$ cat src/rtl/merge_layer_2_1_rx.sv
`default_nettype none
// ============================================================================
// Module   : merge_layer_2_1_rx
// Purpose  : Receives two ascending sorted streams (A and B) using the
//            update/data/done protocol. Each stream is buffered in its own
//            local FIFO, and the two are merged into one ascending stream
//            on the same protocol, so this block can feed the next merge level.
// Ports    : clk, rst (sync, active-high), load (start a merge from IDLE),
//            a_update/a_data/a_done, b_update/b_data/b_done (input streams),
//            update/sorted_data/done (merged stream), busy, overflow (sticky
//            dropped-push flag), out_count (elements emitted since load).
// Revision : 1.0 - initial release
// ============================================================================

// ----------------------------------------------------------------------------
// merge_layer_2_1_rx_fifo : small FIFO with a registered head and no fall-through.
// i_clr empties the FIFO; a push on the same cycle is then written into the
// freshly emptied FIFO. o_drop flags a push that was lost because the FIFO
// was full and no pop happened on the same cycle.
// ----------------------------------------------------------------------------
module merge_layer_2_1_rx_fifo #(
  parameter int DATA_WIDTH = 8,
  parameter int FIFO_DEPTH = 8
) (
  input  logic                  clk,
  input  logic                  rst,
  input  logic                  i_clr,
  input  logic                  i_push,
  input  logic [DATA_WIDTH-1:0] i_din,
  input  logic                  i_pop,
  output logic [DATA_WIDTH-1:0] o_head,
  output logic                  o_empty,
  output logic                  o_drop
);
  localparam int AW = $clog2(FIFO_DEPTH);

  logic [DATA_WIDTH-1:0] r_mem [FIFO_DEPTH];
  logic [AW:0]           r_wp;
  logic [AW:0]           r_rp;
  logic                  w_full;
  logic                  w_wr;
  logic [AW-1:0]         w_wr_idx;

  // The extra pointer bit separates full from empty when the index bits match
  assign o_empty  = (r_wp == r_rp);
  assign w_full   = (r_wp[AW] != r_rp[AW]) && (r_wp[AW-1:0] == r_rp[AW-1:0]);
  assign o_head   = r_mem[r_rp[AW-1:0]];
  // A full FIFO still accepts a push when it pops on the same cycle
  assign w_wr     = i_push && (i_clr || !w_full || i_pop);
  assign o_drop   = i_push && !i_clr && w_full && !i_pop;
  assign w_wr_idx = i_clr ? '0 : r_wp[AW-1:0];

  always_ff @(posedge clk) begin
    if (rst) begin
      r_wp <= '0;
      r_rp <= '0;
    end else if (i_clr) begin
      r_rp <= '0;
      r_wp <= w_wr ? (AW+1)'(1) : '0;
    end else begin
      if (w_wr)  r_wp <= r_wp + (AW+1)'(1);
      if (i_pop) r_rp <= r_rp + (AW+1)'(1);
    end
  end

  always_ff @(posedge clk) begin
    if (!rst && w_wr) r_mem[w_wr_idx] <= i_din;
  end
endmodule

// ----------------------------------------------------------------------------
// merge_layer_2_1_rx : top level
// ----------------------------------------------------------------------------
module merge_layer_2_1_rx #(
  parameter int DATA_WIDTH = 8,
  parameter int FIFO_DEPTH = 8,
  parameter int CNT_W      = 8
) (
  input  logic                  clk,
  input  logic                  rst,
  input  logic                  load,
  input  logic                  a_update,
  input  logic [DATA_WIDTH-1:0] a_data,
  input  logic                  a_done,
  input  logic                  b_update,
  input  logic [DATA_WIDTH-1:0] b_data,
  input  logic                  b_done,
  output logic                  update,
  output logic [DATA_WIDTH-1:0] sorted_data,
  output logic                  done,
  output logic                  busy,
  output logic                  overflow,
  output logic [CNT_W-1:0]      out_count
);
  typedef enum logic [2:0] {
    S_IDLE    = 3'd0,
    S_MERGE   = 3'd1,
    S_DRAIN_A = 3'd2,
    S_DRAIN_B = 3'd3,
    S_DONE    = 3'd4
  } state_t;

  state_t                r_state;
  state_t                w_next;
  logic                  r_a_fin;
  logic                  r_b_fin;
  logic                  w_load_acc;
  logic                  w_accept_in;
  logic                  w_push_a;
  logic                  w_push_b;
  logic                  w_pop_a;
  logic                  w_pop_b;
  logic                  w_emit;
  logic [DATA_WIDTH-1:0] w_emit_data;
  logic [DATA_WIDTH-1:0] w_head_a;
  logic [DATA_WIDTH-1:0] w_head_b;
  logic                  w_empty_a;
  logic                  w_empty_b;
  logic                  w_drop_a;
  logic                  w_drop_b;

  // Inputs are only listened to while a merge is running, plus the load cycle
  assign w_load_acc  = load && (r_state == S_IDLE);
  assign w_accept_in = w_load_acc || (r_state == S_MERGE) ||
                       (r_state == S_DRAIN_A) || (r_state == S_DRAIN_B);
  assign w_push_a    = a_update && w_accept_in;
  assign w_push_b    = b_update && w_accept_in;

  merge_layer_2_1_rx_fifo #(
    .DATA_WIDTH (DATA_WIDTH),
    .FIFO_DEPTH (FIFO_DEPTH)
  ) u_fifo_a (
    .clk     (clk),
    .rst     (rst),
    .i_clr   (w_load_acc),
    .i_push  (w_push_a),
    .i_din   (a_data),
    .i_pop   (w_pop_a),
    .o_head  (w_head_a),
    .o_empty (w_empty_a),
    .o_drop  (w_drop_a)
  );

  merge_layer_2_1_rx_fifo #(
    .DATA_WIDTH (DATA_WIDTH),
    .FIFO_DEPTH (FIFO_DEPTH)
  ) u_fifo_b (
    .clk     (clk),
    .rst     (rst),
    .i_clr   (w_load_acc),
    .i_push  (w_push_b),
    .i_din   (b_data),
    .i_pop   (w_pop_b),
    .o_head  (w_head_b),
    .o_empty (w_empty_b),
    .o_drop  (w_drop_b)
  );

  // Pop decision and next state. A state change never emits on the same
  // cycle, which keeps done strictly after the final update.
  always_comb begin
    w_next  = r_state;
    w_pop_a = 1'b0;
    w_pop_b = 1'b0;
    case (r_state)
      S_IDLE: begin
        if (load) w_next = S_MERGE;
      end
      S_MERGE: begin
        if (!w_empty_a && !w_empty_b) begin
          // Ties go to A
          if (w_head_a <= w_head_b) w_pop_a = 1'b1;
          else                      w_pop_b = 1'b1;
        end else if (w_empty_a && w_empty_b && r_a_fin && r_b_fin) begin
          w_next = S_DONE;
        end else if (w_empty_a && r_a_fin) begin
          w_next = S_DRAIN_B;
        end else if (w_empty_b && r_b_fin) begin
          w_next = S_DRAIN_A;
        end
      end
      S_DRAIN_A: begin
        if (!w_empty_a)   w_pop_a = 1'b1;
        else if (r_a_fin) w_next  = S_DONE;
      end
      S_DRAIN_B: begin
        if (!w_empty_b)   w_pop_b = 1'b1;
        else if (r_b_fin) w_next  = S_DONE;
      end
      S_DONE: begin
        w_next = S_IDLE;
      end
      default: begin
        w_next = S_IDLE;
      end
    endcase
  end

  assign w_emit      = w_pop_a || w_pop_b;
  assign w_emit_data = w_pop_a ? w_head_a : w_head_b;

  // End-of-stream flags: cleared on load, then that cycle's done is applied
  always_ff @(posedge clk) begin
    if (rst) begin
      r_a_fin <= 1'b0;
      r_b_fin <= 1'b0;
    end else if (w_load_acc) begin
      r_a_fin <= a_done;
      r_b_fin <= b_done;
    end else if (w_accept_in) begin
      if (a_done) r_a_fin <= 1'b1;
      if (b_done) r_b_fin <= 1'b1;
    end
  end

  // FSM with registered outputs
  always_ff @(posedge clk) begin
    if (rst) begin
      r_state     <= S_IDLE;
      update      <= 1'b0;
      sorted_data <= '0;
      done        <= 1'b0;
      busy        <= 1'b0;
      overflow    <= 1'b0;
      out_count   <= '0;
    end else begin
      r_state <= w_next;
      update  <= w_emit;
      if (w_emit) sorted_data <= w_emit_data;
      done    <= (w_next == S_DONE);
      busy    <= (w_next != S_IDLE);
      if (w_load_acc)               overflow <= 1'b0;
      else if (w_drop_a || w_drop_b) overflow <= 1'b1;
      if (w_load_acc) out_count <= '0;
      else            out_count <= out_count + {{(CNT_W-1){1'b0}}, w_emit};
    end
  end
endmodule
`default_nettype wire

$ cat config.mk
export PLATFORM = ihp-sg13g2
export DESIGN_NAME = merge_layer_2_1_rx
export DESIGN_NICKNAME = d
export VERILOG_FILES = /design/src/rtl/merge_layer_2_1_rx.sv
export SDC_FILE = /design/constraint.sdc
export NUM_CORES = 1
export LEC_CHECK = 0
export BUFFER_PORTS_ARGS = -buffer_cell sg13g2_buf_2
export CORE_ASPECT_RATIO = 0.9
export CORE_MARGIN = 17
export CORE_UTILIZATION = 40
export CTS_BUF_LIST = sg13g2_buf_8
export DETAILED_ROUTE_END_ITERATION = 10
export MAX_ROUTING_LAYER = Metal4
export SLEW_MARGIN = 40
export SYNTH_ARGS = -nofsm -noshare
export SYNTH_HDL_FRONTEND = slang
export SYNTH_SLANG_ARGS = --single-unit
$ cat constraint.sdc
create_clock -name clk -period 3.2 [get_ports clk]
set_input_delay 0.48 -clock clk [delete_from_list [all_inputs] [get_ports clk]]
set_output_delay 0.48 -clock clk [all_outputs]
set_load 0.005 [all_outputs]
$ cat ihp-sg13g2_excerpts/config.mk
# Excerpt of ihp-sg13g2/config.mk
# A value set with ?= is a default, which the design's own settings replace.
export DONT_USE_CELLS += \
sg13g2_lgcp_1 \
sg13g2_sighold \
sg13g2_slgcp_1 \
sg13g2_dfrbp_2
export CORE_MARGIN ?= 17.5
export PLACE_DENSITY ?= 0.65
export MIN_ROUTING_LAYER    ?= Metal2
export MAX_ROUTING_LAYER    ?= Metal5
$ cat ihp-sg13g2_excerpts/tech.lef
# Excerpt of ihp-sg13g2/lef/sg13g2_tech.lef
LAYER Metal2
  TYPE ROUTING ;
  DIRECTION VERTICAL ;
  PITCH 0.48 ;
  WIDTH 0.20 ;
END Metal2
LAYER Metal3
  TYPE ROUTING ;
  DIRECTION HORIZONTAL ;
  PITCH 0.42 ;
  WIDTH 0.20 ;
END Metal3
LAYER Metal4
  TYPE ROUTING ;
  DIRECTION VERTICAL ;
  PITCH 0.48 ;
  WIDTH 0.20 ;
END Metal4
LAYER Metal5
  TYPE ROUTING ;
  DIRECTION HORIZONTAL ;
  PITCH 0.42 ;
  WIDTH 0.20 ;
END Metal5
# Excerpt of ihp-sg13g2/lef/sg13g2_stdcell.lef
SITE CoreSite
  CLASS CORE ;
  SIZE 0.48 BY 3.78 ;
END CoreSite
$ cat ihp-sg13g2_excerpts/setRC.tcl
# Excerpt of ihp-sg13g2/setRC.tcl
# kohm/um and pF/um, for estimates until the routed wires are extracted.
set_layer_rc -layer Metal2 -resistance 2.53519E-03 -capacitance 1.69121E-04
set_layer_rc -layer Metal3 -resistance 1.54329E-03 -capacitance 1.82832E-04
set_layer_rc -layer Metal4 -resistance 6.31424E-04 -capacitance 1.66454E-04
set_layer_rc -layer Metal5 -resistance 6.84051E-04 -capacitance 8.57431E-05
set_wire_rc -signal -resistance 2.07259E-03 -capacitance 1.73072E-04
set_wire_rc -clock -resistance 2.48603E-03 -capacitance 1.44812E-04
$ cat ihp-sg13g2_excerpts/cells.lib
/* An excerpt, not the whole library; the values are those that the flow read. Cells: for some kinds
   of gate, the type with the most total area after synthesis. Some cells of the worst setup path
   after synthesis are included. Delay tables are given for some arcs of that path. Of an arc's
   conditions, only those that set its delay on the path are kept. Further tables are examples, with
   their first few index points only. Everything else is left out. */
/* ihp-sg13g2/lib/sg13g2_stdcell_typ_1p20V_25C.lib */
library (sg13g2_stdcell_typ_1p20V_25C) {
  delay_model : table_lookup;
  capacitive_load_unit (1,pf);
  leakage_power_unit : "1pW";
  time_unit : "1ns";
  voltage_unit : "1V";
  nom_temperature : 25;
  nom_voltage : 1.2;
  operating_conditions (sg13g2_stdcell_typ_1p20V_25C) {
    process : 1;
    temperature : 25;
    voltage : 1.2;
  }
  lu_table_template (TIMING_DELAY_7x7ds1) {
    variable_1 : input_net_transition;
    variable_2 : total_output_net_capacitance;
  }
  power_lut_template (passive_POWER_7x1ds1) {
    variable_1 : input_transition_time;
  }
  cell (sg13g2_buf_1) {
    area : 7.2576;
    cell_leakage_power : 110.317;
    pin (X) {
      direction : "output";
      function : "A";
    }
    pin (A) {
      direction : "input";
      capacitance : 0.00226339;
    }
  }
  cell (sg13g2_dfrbpq_1) {
    area : 48.9888;
    cell_leakage_power : 510.516;
    pin (Q) {
      direction : "output";
      function : "IQ";
    }
    pin (CLK) {
      direction : "input";
      capacitance : 0.00276968;
      internal_power () {
        rise_power (passive_POWER_7x1ds1) {
          index_1 ("0.0186, 0.0966");
          values ( \
            "0.0110468, 0.0106605" \
          );
        }
      }
    }
    pin (D) {
      direction : "input";
      capacitance : 0.00141962;
    }
    pin (RESET_B) {
      direction : "input";
      capacitance : 0.00508666;
    }
    ff (IQ,IQN) {
      clear : "RESET_B'";
      clocked_on : "CLK";
      next_state : "D";
    }
  }
  cell (sg13g2_mux2_1) {
    area : 18.144;
    cell_leakage_power : 246.339;
    pin (X) {
      direction : "output";
      function : "(!S*A0)+(S*A1)";
      timing () {
        related_pin : "S";
        timing_sense : negative_unate;
        timing_type : combinational;
        when : "(A0 * !A1)";
        cell_rise (TIMING_DELAY_7x7ds1) {
          index_1 ("0.0186, 0.0966, 0.174, 0.3294, 0.6408, 1.263, 2.5074");
          index_2 ("0.001, 0.0234, 0.039, 0.0648, 0.108, 0.18, 0.3");
          values ( \
            "0.115562, 0.184804, 0.228487, 0.300162, 0.420002, 0.619189, 0.950864", \
            "0.148863, 0.218209, 0.261906, 0.333675, 0.453421, 0.652689, 0.984593", \
            "0.169573, 0.238893, 0.282511, 0.354227, 0.473924, 0.673092, 1.00505", \
            "0.198968, 0.268352, 0.312032, 0.383808, 0.503451, 0.702602, 1.03451", \
            "0.239616, 0.309238, 0.352924, 0.424786, 0.544443, 0.743686, 1.07545", \
            "0.291374, 0.361519, 0.405289, 0.477068, 0.596893, 0.796155, 1.12786", \
            "0.354329, 0.426147, 0.46997, 0.541779, 0.661602, 0.861093, 1.19323" \
          );
        }
      }
    }
    pin (A0) {
      direction : "input";
      capacitance : 0.00278055;
    }
    pin (A1) {
      direction : "input";
      capacitance : 0.00288461;
    }
    pin (S) {
      direction : "input";
      capacitance : 0.00505031;
    }
  }
  cell (sg13g2_nand4_1) {
    area : 10.8864;
    pin (Y) {
      direction : "output";
      function : "!(A*B*C*D)";
      timing () {
        related_pin : "C";
        timing_sense : negative_unate;
        timing_type : combinational;
        cell_fall (TIMING_DELAY_7x7ds1) {
          index_1 ("0.0186, 0.0966, 0.174, 0.3294, 0.6408, 1.263, 2.5074");
          index_2 ("0.001, 0.0234, 0.039, 0.0648, 0.108, 0.18, 0.3");
          values ( \
            "0.0791897, 0.257114, 0.379621, 0.581898, 0.920276, 1.48483, 2.42468", \
            "0.10484, 0.287102, 0.410026, 0.612881, 0.951772, 1.51633, 2.45636", \
            "0.122763, 0.31317, 0.436788, 0.639716, 0.978718, 1.5433, 2.48382", \
            "0.149237, 0.359991, 0.487556, 0.692292, 1.03187, 1.59691, 2.53813", \
            "0.184844, 0.43981, 0.57861, 0.793643, 1.13878, 1.70466, 2.64554", \
            "0.231357, 0.56474, 0.728882, 0.968928, 1.3381, 1.91894, 2.86522", \
            "0.305536, 0.750595, 0.96008, 1.24848, 1.67121, 2.30329, 3.28792" \
          );
        }
      }
    }
    pin (A) {
      direction : "input";
      capacitance : 0.00287103;
    }
    pin (B) {
      direction : "input";
      capacitance : 0.00301034;
    }
    pin (C) {
      direction : "input";
      capacitance : 0.00302907;
    }
    pin (D) {
      direction : "input";
      capacitance : 0.00299934;
    }
  }
  cell (sg13g2_nor2_1) {
    area : 7.2576;
    cell_leakage_power : 82.9235;
    pin (Y) {
      direction : "output";
      function : "!(A+B)";
    }
    pin (A) {
      direction : "input";
      capacitance : 0.00304068;
    }
    pin (B) {
      direction : "input";
      capacitance : 0.00291906;
    }
  }
  cell (sg13g2_xnor2_1) {
    area : 14.5152;
    pin (Y) {
      direction : "output";
      function : "!(A^B)";
      timing () {
        related_pin : "A";
        timing_sense : non_unate;
        timing_type : combinational;
        cell_rise (TIMING_DELAY_7x7ds1) {
          index_1 ("0.0186, 0.0966, 0.174, 0.3294, 0.6408, 1.263, 2.5074");
          index_2 ("0.001, 0.0234, 0.039, 0.0648, 0.108, 0.18, 0.3");
          values ( \
            "0.0543961, 0.186415, 0.276347, 0.425112, 0.673708, 1.0878, 1.77715", \
            "0.0819378, 0.218583, 0.308879, 0.457737, 0.706543, 1.12047, 1.81123", \
            "0.0990472, 0.246367, 0.337443, 0.486359, 0.735361, 1.15033, 1.8393", \
            "0.12188, 0.295512, 0.392438, 0.544284, 0.793939, 1.20834, 1.89846", \
            "0.150674, 0.374493, 0.486539, 0.652652, 0.911142, 1.32857, 2.01918", \
            "0.186094, 0.487448, 0.627663, 0.825129, 1.11529, 1.55645, 2.25615", \
            "0.232454, 0.638056, 0.827124, 1.08221, 1.43543, 1.94333, 2.70026" \
          );
        }
      }
    }
    pin (A) {
      direction : "input";
      capacitance : 0.00562179;
    }
    pin (B) {
      direction : "input";
      capacitance : 0.00508831;
    }
  }
}
Cells and area after synthesis, for the excerpt's cell types
instances and area
  cell                           number  area of all instances (um2)
  dfrbpq_1                       174     8524.1
  mux2_1                         144     2612.7
  buf_1                          44      319.3
  nor2_1                         41      297.6
  xnor2_1                        17      246.8
  nand4_1                        14      152.4
  types not in the excerpt (25)  270     3715.7
  all cells                      704     15868.6

Worst setup path after synthesis, arc by arc
OpenSTA, ideal clock, no wires.

start of the path
  path kind = reg-to-reg
  clock arrival at the launching flip-flop = 0.0000 ns

arcs
  cell      arc       edge in and out  input transition (ns)  output load (pF)  cell delay (ns)  output arrival (ns)
  dfrbpq_1  CLK -> Q  rise -> rise     0.0000                 0.0173            0.1948           0.1948
  buf_16    A -> X    rise -> rise     0.0798                 0.0665            0.0987           0.2935
  buf_16    A -> X    rise -> rise     0.0329                 0.0936            0.0813           0.3748
  mux4_1    S0 -> X   rise -> fall     0.0375                 0.0028            0.2111           0.5858
  mux2_2    A1 -> X   fall -> fall     0.0380                 0.0131            0.1488           0.7346
  xnor2_1   A -> Y    fall -> rise     0.0519                 0.0031            0.0789           0.8136
  nand4_1   C -> Y    rise -> fall     0.0617                 0.0116            0.1788           0.9923
  a221oi_1  C1 -> Y   fall -> rise     0.1662                 0.0052            0.1416           1.1339
  nor3_1    C -> Y    rise -> fall     0.1355                 0.0033            0.0621           1.1960
  o21ai_1   A1 -> Y   fall -> rise     0.0458                 0.0181            0.1977           1.3937
  buf_8     A -> X    rise -> rise     0.2140                 0.0329            0.1406           1.5343
  nand4_1   C -> Y    rise -> fall     0.0385                 0.0036            0.1061           1.6404
  buf_4     A -> X    fall -> fall     0.0905                 0.0400            0.1244           1.7648
  mux2_1    S -> X    fall -> rise     0.0466                 0.0014            0.1288           1.8935

at the end point
  data arrival time = 1.8935 ns
  data required time = 3.0822 ns
  setup slack = 1.1886 ns

==> qor.txt <==
ranking of synthesized cells by instance count - sg13g2_dfrbpq_1, sg13g2_mux2_1, sg13g2_buf_1
effective utilization at floorplan - 0.4094
filler cell count - 2205
combined area of the multi-input logic cells - 6492 um2
Worst Setup EP - u_fifo_b.r_mem[0][4]
first-pass iteration count of the detailed router - 4
sum of routed wire length over all layers - 25.89 mm
length in cells of the worst reg-to-reg path - 11
standard cell with the maximum stage delay on the critical path - sg13g2_dfrbpq_1
Residual DRC - 0
delay contributed by the slowest stage of the critical path - 420 ps
Reg2Reg Setup Slack - 180 ps
dominant cell by count in the synthesized netlist - sg13g2_dfrbpq_1
Die Span X - 244.0 um
number of buffers and inverters on the critical path - 2
non-filler cells in the finished layout - 960
number of instances in the synthesized netlist - 704
type of origin of the critical path - register
y dimension of the die - 223.0 um
violations in the final reports - max-fanout violations
floorplan row count - 49
cell at the root of the clock tree - sg13g2_buf_8
proportion of netlist area held by the largest area contributor - 0.5372
slew at the pin closest to its max-slew limit - 424.1 ps
total global routing track utilization - 0.08975
via-per-instance ratio - 5.671
number of top-level pins - 43
Core Box Area - 38760 um2
biggest area consumer among synthesized cells - sg13g2_dfrbpq_1
final HPWL from detailed placement - 18.74 mm
outcome - finished, violations left
power consumption - 5.752 mW
final core utilization - 0.4723
insertion delay to the later sink of the worst-skew pair - 310 ps
Placed Area - 17080 um2
largest clock skew in the final design - 8.187 ps
maximum capacitance violations - 0
Post-CTS Setup Repair Bufs - 0
via count of the first global-routing pass - 5891
Finish-stage setup viols - 0
global-route wire length before repair - 40.38 mm
capturing point of the worst reg2reg path - u_fifo_b.r_mem[0][4]
number of max-fanout violations in the final report - 1
count of buffers from port buffering - 42
number of nets at the end of the flow - 971
P per Cell Area - 314.2 nW/um2
layout cell share with drive strength beyond 1 - 0.1021
tapcell count - 0
sequential standard cell area - 8524 um2
Die Area - 54390 um2
Arrival @ worst endpoint - 3200 ps
maximum fanout along the worst path - 8
number of clock buffers inserted by TritonCTS - 49
CTS HTree Levels - 5
Avg Cell Area, Syn - 22.54 um2
Cells after DPL - 897
average wire length per cell after detail routing - 26.97 um
FF+latch count, synth - 174
TritonCTS Sinks - 174
path type of the worst min-delay path - register to register
CTS-repair resized insts - 0
maximum number of pins on one net before global-route repair - 17
Final TNS setup - 0 ps
setup repair after global routing missed its margin - false
Warnings, synthesis - 1
TritonCTS clock tree - built
Setup crit end kind - register
cell family with the largest share of critical-path delay - simple AND/OR/NAND/NOR gates
leftover overflow at the end of global routing - 0
area delta synth->final - 15.37%
slew margin rel. - 0.8309
final instance area - 18310 um2
post-layout worst setup margin - 182.1 ps
Clock Pin Slew Worst Setup and Hold Paths - 30 ps
count of distinct cell types in the synthesized netlist - 31
category of the most critical setup path - register to register
Min Clock Period, post-route - 3018 ps
number of pins exceeding their max-slew limit in the final report - 0
standby leakage power - 1376 nW
Detail Route Antenna Nets - 0
main flop type after synthesis - sg13g2_dfrbpq_1
share of synthesized area occupied by flip-flops and latches - 0.5372
CTS Hold Bufs - 0
number of antenna violations at the first check in global routing - 0
maximum vdd drop - 2822 uV
Final Hold Fails - 0
required arrival time at the worst endpoint - 3380 ps
Post-Synthesis Cell Area - 15870 um2
max frequency - 331.4 MHz
DRC violation total after the first TritonRoute iteration - 239
crit share post-route - 0.9431
cell breakdown of the critical path - buf_2 -> mux4_1 -> mux2_2 -> xnor2_1 -> nand4_1 -> a221oi_1 -> nor3_1 -> o21ai_1 -> buf_1 -> nand2_1 -> mux2_1
gp weighted congestion - 0.5659
leading cell types by total area after synthesis - sg13g2_dfrbpq_1, sg13g2_mux2_1, sg13g2_mux4_1
total vias in the final route - 5444
worst slack, placed - 282.4 ps
final-layout worst hold slack - 314.7 ps
worst-case clock buffer depth - 3
number of antenna diodes - 0
number of cells on the critical path - 11
==> cell type report <==
cell class,count,share of cell area
flip-flops and latches,174,0.4656
multi-input cells,448,0.3546
tie cells,174,0.06898
clock buffers,49,0.06313
repair buffers,90,0.04024
clock inverters,14,0.004163
inverters,11,0.003271
==> routing by layer <==
layer   global-route usage  routed length, um  up-vias
Metal1                   -                  -     2989
Metal2              0.1463              13080     2404
Metal3              0.1159              12530       51
Metal4                   0                273        0
Metal5                   -                  0        -
==> report_power, final <==
part | total (mW) | internal (mW) | switching [mW]
combinational | 0.637 | 0.329 | 0.309
clock | 1.79 | 1.13 | 0.659
sequential | 3.32 | 3.24 | 0.0797
==> cells in the final DEF (no fill, tap or decap), drive strengths merged, types with 23 or more instances in the layout <==
| cell type | Yosys | layout |
|---|---|---|
| a21oi | 26 | 26 |
| buf | 70 | 139 |
| dfrbpq | 174 | 174 |
| inv | 11 | 25 |
| mux2 | 147 | 147 |
| mux4 | 32 | 32 |
| nand2 | 26 | 26 |
| nor2 | 41 | 41 |
| o21ai | 23 | 23 |
| tiehi | 1 | 174 |
==> registers in the layout (all words and copies together) (netlist names), named ones only <==
name	cells
u_fifo_a.r_mem	64
u_fifo_b.r_mem	64
out_count	8
sorted_data	8
u_fifo_a.r_rp	4
u_fifo_a.r_wp	4
u_fifo_b.r_rp	4
u_fifo_b.r_wp	4
r_state	2
busy	1
done	1
overflow	1
r_a_fin	1
r_b_fin	1
update	1
==> kinds of logic (layout without fill, tap and decap cells) <==
| group | Yosys count | count (layout) | synth area share |
|---|---|---|---|
| AO/OA/AOI/OAI | 62 | 62 | 0.03829 |
| XOR/XNOR | 27 | 27 | 0.02470 |
| buffers and inverters | 81 | 164 | 0.05328 |
| flip-flops | 174 | 174 | 0.5372 |
| multiplexers | 179 | 179 | 0.2453 |
| other | 1 | 174 | 0.0004574 |
| AND/OR/NAND/NOR | 180 | 180 | 0.1008 |
==> worst reg2reg max path, stage by stage (launching register included) <==
cell,delay [ps]
sg13g2_dfrbpq_1,420
sg13g2_buf_2,250
sg13g2_mux4_1,250
sg13g2_mux2_2,160
sg13g2_xnor2_1,100
sg13g2_nand4_1,270
sg13g2_a221oi_1,240
sg13g2_nor3_1,90
sg13g2_o21ai_1,280
sg13g2_buf_1,220
sg13g2_nand2_1,400
sg13g2_mux2_1,220
==> worst min-delay path by stage <==
stage | cells past startpoint | startpoint | endpoint | slack (ps)
3_3_place_gp | 1 | u_fifo_b.r_mem[0][6] | u_fifo_b.r_mem[0][6] | 310
4_1_cts | 1 | u_fifo_a.r_mem[0][0] | u_fifo_a.r_mem[0][0] | 320
5_1_grt | 1 | u_fifo_a.r_mem[2][5] | u_fifo_a.r_mem[2][5] | 330
6_report | 1 | u_fifo_a.r_mem[1][4] | u_fifo_a.r_mem[1][4] | 310
2_1_floorplan | 2 | r_a_fin | r_a_fin | 290
3_5_place_dp | 1 | u_fifo_a.r_mem[0][0] | u_fifo_a.r_mem[0][0] | 310
Power figures use the tool's default switching activity.
